`src/rtl/fetch_pkg.sv`:
```
// Shared fetch-stage definitions: reset vector and the per-instruction fetch queue entry.
package fetch_pkg;

  localparam logic [31:0] RESET_PC = 32'hBFC0_0000;

  typedef struct packed {
    logic [31:0] pc;
    logic [31:0] inst;
    logic        pred_jump;
    logic [31:0] pred_target;
    logic        filled;
  } fetch_entry_t;

endpackage

```
`src/rtl/fetch_queue.sv`:
```
// In-order fetch queue: entries are allocated at address issue, filled when SRAM data
// returns (in request order) and popped by decode. Flush empties it in one cycle.
module fetch_queue
  import fetch_pkg::*;
#(
  parameter int DEPTH = 4,
  localparam int PW = $clog2(DEPTH),
  localparam int CW = $clog2(DEPTH + 1)
) (
  input  logic          clk,
  input  logic          resetn,
  input  logic          flush,
  input  logic          alloc,
  input  logic [31:0]   alloc_pc,
  input  logic          alloc_pred_jump,
  input  logic [31:0]   alloc_pred_target,
  input  logic          fill,
  input  logic [31:0]   fill_inst,
  input  logic          pop,
  output logic          head_valid,
  output logic [31:0]   head_pc,
  output logic [31:0]   head_inst,
  output logic          head_pred_jump,
  output logic [31:0]   head_pred_target,
  output logic [CW-1:0] count,
  output logic [CW-1:0] unfilled
);

  fetch_entry_t  mem [DEPTH];
  logic [PW-1:0] head_ptr, tail_ptr, fill_ptr;

  // NOTE: sequential state uses <= so every register updates from pre-edge values.
  always_ff @(posedge clk) begin
    if (!resetn || flush) begin
      head_ptr <= '0;
      tail_ptr <= '0;
      fill_ptr <= '0;
      count    <= '0;
      unfilled <= '0;
    end else begin
      if (alloc) tail_ptr <= tail_ptr + PW'(1);
      if (fill)  fill_ptr <= fill_ptr + PW'(1);
      if (pop)   head_ptr <= head_ptr + PW'(1);
      count    <= count + CW'(alloc) - CW'(pop);
      unfilled <= unfilled + CW'(alloc) - CW'(fill);
    end
  end

  // NOTE: the entry array has no reset; count gates every read and alloc clears filled.
  always_ff @(posedge clk) begin
    if (resetn && !flush) begin
      if (alloc) begin
        mem[tail_ptr] <= '{pc: alloc_pc, inst: 32'h0, pred_jump: alloc_pred_jump,
                           pred_target: alloc_pred_target, filled: 1'b0};
      end
      if (fill) begin
        mem[fill_ptr].inst   <= fill_inst;
        mem[fill_ptr].filled <= 1'b1;
      end
    end
  end

  assign head_valid       = (count != '0) && mem[head_ptr].filled;
  assign head_pc          = mem[head_ptr].pc;
  assign head_inst        = mem[head_ptr].inst;
  assign head_pred_jump   = mem[head_ptr].pred_jump;
  assign head_pred_target = mem[head_ptr].pred_target;

endmodule

```
`src/rtl/fetch_pc_gen.sv`:
```
// Fetch front end: owns the fetch PC, issues SRAM reads steered by the branch predictor,
// and hands instructions plus their predictions to decode in order.
module fetch_pc_gen #(
  parameter logic [31:0] RESET_PC = fetch_pkg::RESET_PC,
  parameter int          DEPTH    = 4
) (
  input  logic        clk,
  input  logic        resetn,
  output logic        bp_predict_en,
  output logic [31:0] bp_old_PC,
  input  logic [31:0] bp_new_PC,
  input  logic        bp_predict_jump,
  input  logic        redirect_valid,
  input  logic [31:0] redirect_pc,
  output logic        inst_req,
  output logic [31:0] inst_addr,
  input  logic        inst_addr_ok,
  input  logic        inst_data_ok,
  input  logic [31:0] inst_rdata,
  output logic        if_valid,
  input  logic        if_ready,
  output logic [31:0] if_pc,
  output logic [31:0] if_inst,
  output logic        if_pred_jump,
  output logic [31:0] if_pred_target
);

  localparam int CW = $clog2(DEPTH + 1);
  localparam int DW = $clog2(DEPTH + 1) + 1;

  logic [31:0]   pc;
  logic [CW-1:0] count, unfilled;
  logic [DW-1:0] discard_cnt, discard_next;
  logic          head_valid, accept, drop_fill, keep_fill, pop;

  assign inst_req      = resetn && (count < CW'(DEPTH)) && !redirect_valid;
  assign bp_predict_en = inst_req;
  assign inst_addr     = pc;
  assign bp_old_PC     = pc;
  assign accept        = inst_req && inst_addr_ok;
  // Data for requests issued before a redirect is still in flight and must be swallowed.
  assign drop_fill     = inst_data_ok && (discard_cnt != '0);
  assign keep_fill     = inst_data_ok && (discard_cnt == '0);
  assign if_valid      = resetn && head_valid;
  assign pop           = if_valid && if_ready;

  // NOTE: default assignment comes first so no latch is inferred.
  always_comb begin
    discard_next = discard_cnt - DW'(drop_fill);
    if (redirect_valid) begin
      discard_next = discard_next + DW'(unfilled) + DW'(accept) - DW'(keep_fill);
    end
  end

  always_ff @(posedge clk) begin
    if (!resetn) begin
      pc          <= RESET_PC;
      discard_cnt <= '0;
    end else begin
      discard_cnt <= discard_next;
      if (redirect_valid) pc <= redirect_pc;
      else if (accept)    pc <= bp_new_PC;
    end
  end

  fetch_queue #(.DEPTH(DEPTH)) u_queue (
    .clk               (clk),
    .resetn            (resetn),
    .flush             (redirect_valid),
    .alloc             (accept),
    .alloc_pc          (pc),
    .alloc_pred_jump   (bp_predict_jump),
    .alloc_pred_target (bp_new_PC),
    .fill              (keep_fill && !redirect_valid),
    .fill_inst         (inst_rdata),
    .pop               (pop && !redirect_valid),
    .head_valid        (head_valid),
    .head_pc           (if_pc),
    .head_inst         (if_inst),
    .head_pred_jump    (if_pred_jump),
    .head_pred_target  (if_pred_target),
    .count             (count),
    .unfilled          (unfilled)
  );

  a_no_orphan_data: assert property (@(posedge clk) disable iff (!resetn)
    inst_data_ok |-> (unfilled != '0 || discard_cnt != '0));

endmodule

```
`config.mk`:
```
export PLATFORM = asap7
export DESIGN_NAME = fetch_pc_gen
export DESIGN_NICKNAME = d
export VERILOG_FILES = /design/src/rtl/fetch_pkg.sv /design/src/rtl/fetch_queue.sv /design/src/rtl/fetch_pc_gen.sv
export SDC_FILE = /design/constraint.sdc
export NUM_CORES = 1
export LEC_CHECK = 0
export BUFFER_PORTS_ARGS = -buffer_cell BUFx4_ASAP7_75t_R
export CORE_UTILIZATION = 55
export CORNER = TC
export CTS_BUF_LIST = BUFx8_ASAP7_75t_R
export DETAILED_ROUTE_END_ITERATION = 8
export GPL_TIMING_DRIVEN = 0
export PLACE_DENSITY_LB_ADDON = 0.3
export SLEW_MARGIN = 20
export SYNTH_ARGS = -nofsm -noshare
export SYNTH_HDL_FRONTEND = slang
export SYNTH_HIERARCHICAL = 1
export SYNTH_MINIMUM_KEEP_SIZE = 0
export SYNTH_SLANG_ARGS = --single-unit
export TNS_END_PERCENT = 30
```
`constraint.sdc`:
```
# times in ps, capacitances in fF
create_clock -name clk -period 545 [get_ports clk]
set_input_delay 109 -clock clk [delete_from_list [all_inputs] [get_ports clk]]
set_output_delay 109 -clock clk [all_outputs]
set_load 5 [all_outputs]
```
== Word level (Yosys, flattened, before mapping) ==
Memories as Yosys holds them, arrays and structs flattened. A register that Yosys moved wholly into a read port is not among the register bits.
Index checks and enable logic that the tools add are counted.

* Mux-type cells: 11
* Reduce and logical (&&, ||, !) cells: 18
* Order comparisons: 1
* Add/subtract/negate cells: 11

{| class="wikitable"
|+ Operator list
! kind !! count
|-
| 32-bit 2-to-1 mux || 2
|-
| 1-bit logical AND || 11
|-
| 4-bit by 1-bit subtractor with 4-bit output || 2
|-
| 2-bit by 1-bit adder with 2-bit output (second input constant) || 3
|-
| 3-bit by 1-bit adder with 3-bit output || 2
|-
| 1-bit 2-to-1 mux || 6
|-
| 3-bit by 1-bit subtractor with 3-bit output || 2
|-
| 4-bit by 1-bit adder with 4-bit output || 1
|-
| 4-bit by 3-bit adder with 4-bit output || 1
|-
| 4-bit logical NOT || 1
|-
| 2-bit 2-to-1 mux || 2
|-
| 4-bit 2-to-1 mux || 1
|-
| 4-bit nonzero test || 1
|-
| 3-bit < comparator (second input constant) || 1
|-
| 3-bit nonzero test || 1
|-
| 1-bit logical NOT || 2
|-
| 2-bit nonzero test || 1
|-
| 1-bit logical OR || 1
|}

* Memories: 1
* Flip-flop bits (word level): 48
* Bits in writable memories: 392
* Input bits: 103

{| class="wikitable"
|+ Memory list
! memory !! words !! bits a word !! read ports !! clocked after Yosys merged registers in !! wr ports !! RTL line !! text
|-
| u_queue.mem || 4 || 98 || 1 || 1 || 2 || fetch_queue.sv:29 || <nowiki>fetch_entry_t mem [DEPTH];</nowiki>
|}

== Depth between registers and ports, before layout ==
Gate-level depths: netlist of run 1.

* Word-level depth: 7
* Gate-level depth with buffers: 15
* Depth with buffers taken out: 14

== By module ==
The synthesis of run 1 kept the hierarchy.

{| class="wikitable"
|+ Modules (own cells, without submodules)
! module !! cells an instance !! seq. area each (µm²) !! area an instance (µm²) !! times used
|-
| fetch_queue || 2032 || 118.390 || 260.413 || 1
|-
| fetch_pc_gen || 320 || 10.498 || 34.453 || 1
|}

== Worst setup path after synthesis of run 1 ==
Ideal clock, no wire load.

* Path kind: register to register
* From: reg with a tool-made name
* To: reg u_queue.count[2]
* Arrival: 439.9 ps
* Slack: 87.8 ps
* Period minus slack after synthesis: 457.2 ps
* Cell stages (with the launch flop): 15
* Buffers on the path: 3
* Data required time: 527.8 ps
* Cell sequence: DFFHQNx1 -> BUFx3 -> INVx1 -> BUFx2 -> BUFx2 -> OA211x2 -> OA21x2 -> AND2x2 -> AND3x1 -> XNOR2x2 -> NOR2x1 -> FAx1 -> XNOR2x2 -> XNOR2x2 -> AND2x2

{| class="wikitable"
|+ RTL lines
! item !! RTL line !! text
|-
| end signal: assignment || fetch_queue.sv:44 || <nowiki>count <= count + CW'(alloc) - CW'(pop);</nowiki>
|-
| end: declaration || fetch_queue.sv:25 || <nowiki>output logic [CW-1:0] count,</nowiki>
|}

==> results.toml, run 1 <==
[timing]
setup_tns_ps = 0
finClkSkew_ps = 7.53
max_slew_margin_pct = 76.0
finalCritPeriodShare_pct = 95.6
hold_viol_final = 0
worst_pin_slew_ps = 76.7
fmax_mhz = 1920
setup_viol = 0
worst_slack_ps = 24.0
period_needed_ps = 521
drv_slew = 0
grt_setup_unrepaired = "false"
holdWs_ps = 50.7

[worst_setup_path]
cp.required_ps = 436
cp-start-kind = "register"
critPathKind = "reg2out"
r2r_slack_ps = 41
cp_max_fo = 10
critPathArrivalTime_ps = 412
r2r-end = "u_queue/count[2]"
end_kind = "primary output"
ff2ff_path_depth = 14

[final_layout]
layout_common_cells = "AO21x1 (529), DFFHQNx1 (442), INVx1 (342), BUFx4 (265), NOR2x1 (230)"
antenna_cells = 0
fin_cells = 2877
final_common_cell = "AO21x1"
drive_above_1_share_pct = 36.7
area_growth_pct = 15.2
final_nets = 2776

[clock_network]
cts_sinks = 442
clockBufferDepth = 3
cts_buffers = 51
tritoncts = "done"
cts_root_buf = "BUFx8"
clk-insertion-delay-late_ps = 91
clk_pin_slew_worst_paths_ps = 16
htreeDepth = 2

[synth]
syn_area_sq_um = 295
netlist_instances = 2351
syn_area_per_cell_sq_um = 0.125
synthesis.nets = 2458
yosysWarnings = 33

[place]
port_buffers = 265
pre_cts_ws_ps = 28.2
hpwl_mm = 5.36
place_congestion = 0.585
place_inst = 2786

[drt]
drc = 0
m3WireLength_mm = 3.48
wl_m2_mm = 2.68
avgRoutedWirePerCell_um = 2.55
wl_m4_um = 956
dr_total_vias = 21900
via_per_inst = 7.63
antenna_left = 0
drt_first_pass_iters = 4
drt_iter0_drc = 528
finalWirelength_mm = 7.33

[floorplanning]
io_pins = 267
die_w_um = 25.2
die-area_sq_um = 633
core_area_sq_um = 530
die_y_um = 25.2
start_util_pct = 55.6
std_cell_rows = 85

[global_route]
use_m4_pct = 4.47
grt_use_m2_pct = 31.7
grt_pass1_vias = 20000
m3_usage_pct = 27.4
grt_pass1_wl_mm = 11.0
grt_max_degree = 14
grt.overflow.total = 0
grtUsageTotal_pct = 13.6
busiest_layer = "M2"

[power_and_ir_drop]
power_density_nw_per_um2 = 7490
leakage_nw = 353
finalPower_mw = 2.54
ir_drop_v = 0.00217

[hold_path]
whs_path_depth = 2
min_from = "bp_new_PC[6]"
min_to = "u_queue/mem[1][7]"
hold_path.class = "in2reg"

[run_status]
status = "finished clean"

[run]
drv_cap = 0
## what timing repair did
action / CTS / global route
hold buffers: 0 / 0
setup endpoints to repair: 0 / 1
setup buffers: 0 / 0
hold endpoints to repair: 0 / 0
gates resized for setup: 0 / 1
## worst max-delay path, cell delays in order (launching register included)
cell and delay (ps):
DFFHQNx1 50, BUFx3 33, INVx2 32, BUFx2 41, BUFx2 38, OA211x2 44
OA21x2 24, AND2x2 20, BUFx4 31
## stage by stage
| step | instance area [sq um] | util (%) |
|---|---|---|
| floorplan | 295 | - |
| global placement | 327 | 61.6 |
| detailed placement | 327 | 61.6 |
| CTS | 340 | 64.0 |
| global route | 340 | 64.0 |
| finish | 340 | 64.0 |
## per-layer routing
| metal | vias to the layer above | part of all wire [%] |
|---|---|---|
| M1 | 8315 | - |
| M2 | 11600 | 37 |
| M3 | 1751 | 47 |
| M4 | 242 | 13 |
| M5 | 0 | 2.8 |
| M6 | 0 | 0 |
| M7 | - | 0 |
## area by class of cell
| type | instances | area [sq um] |
|---|---|---|
| plain buffers | 206 | 16.7 |
| clock buffers | 66 | 11.5 |
| clock inverters | 25 | 1.17 |
| fillers | 2734 | 191 |
| inverters | 323 | 14.2 |
| multi-input cells | 1380 | 135 |
| flip-flops and latches | 442 | 129 |
| well taps | 170 | 4.96 |
| repair buffers | 265 | 27.0 |
## registers in the layout (all words and copies together) (netlist names), named ones only
| name | cells |
|---|---|
| u_queue/tail_ptr | 2 |
| u_queue/count | 3 |
| u_queue/head_ptr | 2 |
| u_queue/mem | 392 |
| bp_old_PC | 32 |
| discard_cnt | 4 |
| u_queue/fill_ptr | 2 |
| u_queue/unfilled | 3 |
## worst max-delay path by stage
stage	startpoint	endpoint	slack (ps)	depth (start not counted)
finish	register	if_valid	24	8
CTS	register	if_valid	5	8
detailed placement	register	u_queue/count[2]	28	14
global placement	register	u_queue/count[2]	29	14
floorplan	register	u_queue/count[2]	88	14
global route	register	if_valid	13	8
## report_power, final
group          total (mW)  switching (mW)  internal (mW)
logic               0.641           0.325          0.316
clock network       0.755           0.339          0.416
registers            1.15          0.0354           1.11
total                2.54           0.699           1.84
No activity file was read; power rests on OpenSTA's default activity.
==> run 2, diff against run 1 <==
RECOVER_POWER = 50   (was unset)
==> results.toml, run 2 (synthesis gave the netlist of run 1 again) <==
[global_route]
grt_pass1_vias = 20000
grt.overflow.total = 0
grt_pass1_wl_mm = 11.0
busiest_layer = "M2"
grtUsageTotal_pct = 13.6
grt_max_degree = 14
use_m4_pct = 4.47
m3_usage_pct = 27.4
grt_use_m2_pct = 31.7

[run]
drv_cap = 0

[final_layout]
final_core_util_pct = 63.7
seq_area_sq_um = 129
area_growth_pct = 14.5
final_nets = 2776
largest_reg_flops = 392
final_area_sq_um = 338
drive_above_1_share_pct = 35.7
layout_common_cells = "AO21x1 (529), DFFHQNx1 (442), INVx1 (343), BUFx4 (264), NOR2x1 (232)"
antenna_cells = 0
final_common_cell = "AO21x1"
multi_input_area_sq_um = 134
regMostFlops = "u_queue/mem"
fillCellCount = 2762

[floorplanning]
std_cell_rows = 85
die-area_sq_um = 633
core_area_sq_um = 530
die_w_um = 25.2
io_pins = 267
start_util_pct = 55.6
die_y_um = 25.2

[place]
place_congestion = 0.585
hpwl_mm = 5.36
port_buffers = 265
dpl_cell_area_sq_um = 327

[timing]
setup_viol = 0
finalCritPeriodShare_pct = 95.8
period_needed_ps = 522
grt_setup_unrepaired = "false"
hold_viol_final = 0
drv_slew = 0
max_slew_margin_pct = 75.6
fmax_mhz = 1920
setup_tns_ps = 0
worst_pin_slew_ps = 78.2
finClkSkew_ps = 7.78

[drt]
finalWirelength_mm = 7.32
avgRoutedWirePerCell_um = 2.55
dr_total_vias = 21900
drc = 0
antenna_left = 0
via_per_inst = 7.61
drt_first_pass_iters = 4
drt_iter0_drc = 509

[clock_network]
cts_resized = 0
clk-insertion-delay-late_ps = 91
postCtsSetupBuffers = 0
cts_sinks = 442
cts_root_buf = "BUFx8"
htreeDepth = 2
postCtsHoldBufs = 0
clockBufferDepth = 3
tritoncts = "done"
clk_pin_slew_worst_paths_ps = 16
cts_buffers = 51

[power_and_ir_drop]
power_density_nw_per_um2 = 7530
ir_drop_v = 0.00217
leakage_nw = 347

[worst_setup_path]
cp.required_ps = 436
cp-start-kind = "register"
end_kind = "primary output"
cp_max_fo = 10
critPathArrivalTime_ps = 413
critPathKind = "reg2out"
ff2ff_path_depth = 14

[hold_path]
hold_path.class = "in2reg"
whs_path_depth = 2

[run_status]
status = "finished clean"
run 2: area by class of cell:
type	count	share of cell area, %
multi-input cells	1380	39.7
well taps	170	1.47
repair buffers	265	8.00
inverters	323	4.20
clock buffers	66	3.42
plain buffers	206	4.68
clock inverters	25	0.345
flip-flops and latches	442	38.2
run 2: power by group:
| part | switching [mW] | internal (mW) |
|---|---|---|
| Clock | 0.340 | 0.416 |
| Sequential | 0.0352 | 1.11 |
| Combinational | 0.324 | 0.315 |
run 2: worst max-delay path: stages (launching register included):
cell      delay (ps)
DFFHQNx1          50
BUFx3             33
INVx2             32
BUFx2             41
BUFx2             39
OA211x2           45
OA21x2            24
AND2x2            20
BUFx4             31
run 2: worst paths after layout:
check	from	to	slack (ps)
hold reg to reg	u_queue/mem[3][50]	u_queue/mem[3][50]	64
setup / recovery	register	if_valid	23
hold / removal	bp_new_PC[6]	u_queue/mem[1][7]	51
setup reg to reg	register	u_queue/count[2]	40
run 2: metrics by stage:
| stage | total power, mW | setup slack, ps | std cells | hold slack, ps |
|---|---|---|---|---|
| after floorplan | 1.62 | 88.0 | 2351 | 61.7 |
| after CTS | 2.55 | 4.87 | 2877 | 47.0 |
| after global routing | 2.60 | 12.6 | 2877 | 46.1 |
| final | 2.54 | 22.9 | 2877 | 51.4 |
| after global placement | 1.81 | 29.1 | 2786 | 63.0 |
| after detailed placement | 1.82 | 28.2 | 2786 | 63.0 |
run 2: per-layer routing:
metal,part of all wire (%),routed length (um)
M2,37,2710
M3,47,3470
M4,13,935
M5,2.9,212
M6,0,0
M7,0,0
==> run 3, diff against run 2 <==
CORE_UTILIZATION = 50   (was 55)
SETUP_SLACK_MARGIN = 15.0   (was unset)
==> results.toml, run 3 (synthesis gave the netlist of run 1 again) <==
[drt]
via_per_inst = 7.55
wl_m4_um = 922
avgRoutedWirePerCell_um = 2.59
m3WireLength_mm = 3.49
finalWirelength_mm = 7.47
antenna_left = 0
drc = 0
wl_m2_mm = 2.80
dr_total_vias = 21800
drt_first_pass_iters = 4
drt_iter0_drc = 555

[timing]
finalCritPeriodShare_pct = 93.6
setup_tns_ps = 0
period_needed_ps = 510
drv_slew = 0
grt_setup_unrepaired = "false"
setup_viol = 0
holdWs_ps = 50.8
worst_pin_slew_ps = 77.6
hold_viol_final = 0
max_slew_margin_pct = 75.7
finClkSkew_ps = 7.75
fmax_mhz = 1960

[clock_network]
postCtsSetupBuffers = 0
postCtsHoldBufs = 0
clk-insertion-delay-late_ps = 90
htreeDepth = 2
cts_sinks = 442
cts_buffers = 52
clk_pin_slew_worst_paths_ps = 15
tritoncts = "done"
clockBufferDepth = 3
cts_root_buf = "BUFx8"

[worst_setup_path]
cp_common_cell = "BUFx2"
cp.required_ps = 436
critPathMaxStageDelay_ps = 49
end_kind = "primary output"
cp_max_fo = 17
cpMaxStageDelayCell = "DFFHQNx1"
cp-start-kind = "register"
critPathArrivalTime_ps = 401
critPathKind = "reg2out"
worstPathCellList = "BUFx2 > INVx3 > BUFx2 > OA211x2 > OA21x2 > AND2x2 > BUFx4"

[hold_path]
hold_path.class = "in2reg"

[floorplanning]
die_w_um = 26.3
std_cell_rows = 89
die-area_sq_um = 691
io_pins = 267
core_area_sq_um = 583
die_y_um = 26.3
start_util_pct = 50.6

[global_route]
grt_max_degree = 15
grt_pass1_wl_mm = 11.2
grt.overflow.total = 0
grt_pass1_vias = 20200
grtUsageTotal_pct = 12.7

[final_layout]
regMostFlops = "u_queue/mem"
area_growth_pct = 14.8
antenna_cells = 0
layout_common_cells = "AO21x1 (529), DFFHQNx1 (442), INVx1 (336), BUFx4 (264), NOR2x1 (232)"
final_core_util_pct = 58.1
final_common_cell = "AO21x1"
final_nets = 2776
drive_above_1_share_pct = 36.1
largest_reg_flops = 392

[run_status]
status = "finished clean"

[run]
drv_cap = 0

[power_and_ir_drop]
leakage_nw = 348
ir_drop_v = 0.00250
power_density_nw_per_um2 = 7580

[place]
place_congestion = 0.588
port_buffers = 265
hpwl_mm = 5.45
run 3: changes by cell type in the layout (fill, tap and decap cells not counted), sizes merged:
cell  previous run  this run
INV            348       350
run 3: area by class of cell:
cell class,count,area (sq um)
plain buffers,205,15.7
inverters,323,14.2
clock buffers,67,11.7
clock inverters,27,1.50
well taps,178,5.19
flip-flops and latches,442,129
fillers,3074,244
repair buffers,265,27.0
multi-input cells,1380,134
run 3: power by group:
group	switching, mW	internal [mW]	total (mW)
clock network	0.351	0.426	0.777
logic	0.325	0.315	0.640
registers	0.0350	1.11	1.15
total	0.712	1.85	2.56
run 3: stage by stage:
step           total power, mW  instance area, sq um  setup WS, ps  std cells
2_1_floorplan             1.62                   295          88.0       2351
3_3_place_gp              1.81                   327          24.6       2794
3_5_place_dp              1.82                   327          21.1       2794
4_1_cts                   2.57                   340          19.9       2888
5_1_grt                   2.62                   338          19.3       2887
6_report                  2.56                   338          35.1       2887
run 3: repair_timing:
action | in CTS | in global routing
gates resized for setup | 1 | 1
hold endpoints to repair | 0 | 0
endpoints found under the setup margin | 6 | 1
run 3: layer usage:
metal,vias to the layer above,part of all wire (%),GRT usage [%]
M7,-,0,0
M5,0,3.4,3.11
M6,0,0,0
M1,8317,-,-
M3,1650,47,25.1
M2,11600,37,29.6
M4,257,12,4.23
run 3: path summary, 6_finish.rpt:
path | startpoint | endpoint | slack [ps] | cells past startpoint
max reg2reg | register | u_queue/count[2] | 51 | 13
min reg2reg | u_queue/mem[0][36] | u_queue/mem[0][36] | 64 | 2
max | register | if_valid | 35 | 7
min | inst_rdata[9] | u_queue/mem[0][43] | 51 | 2
run 3: worst max-delay path: cells and delay by family, from the launching register on:
family	cells	cell delay, ps
DFF	1	49
and+or+nand+nor	1	20
AOI/OAI and AO/OA	2	68
buffers and inverters	4	161
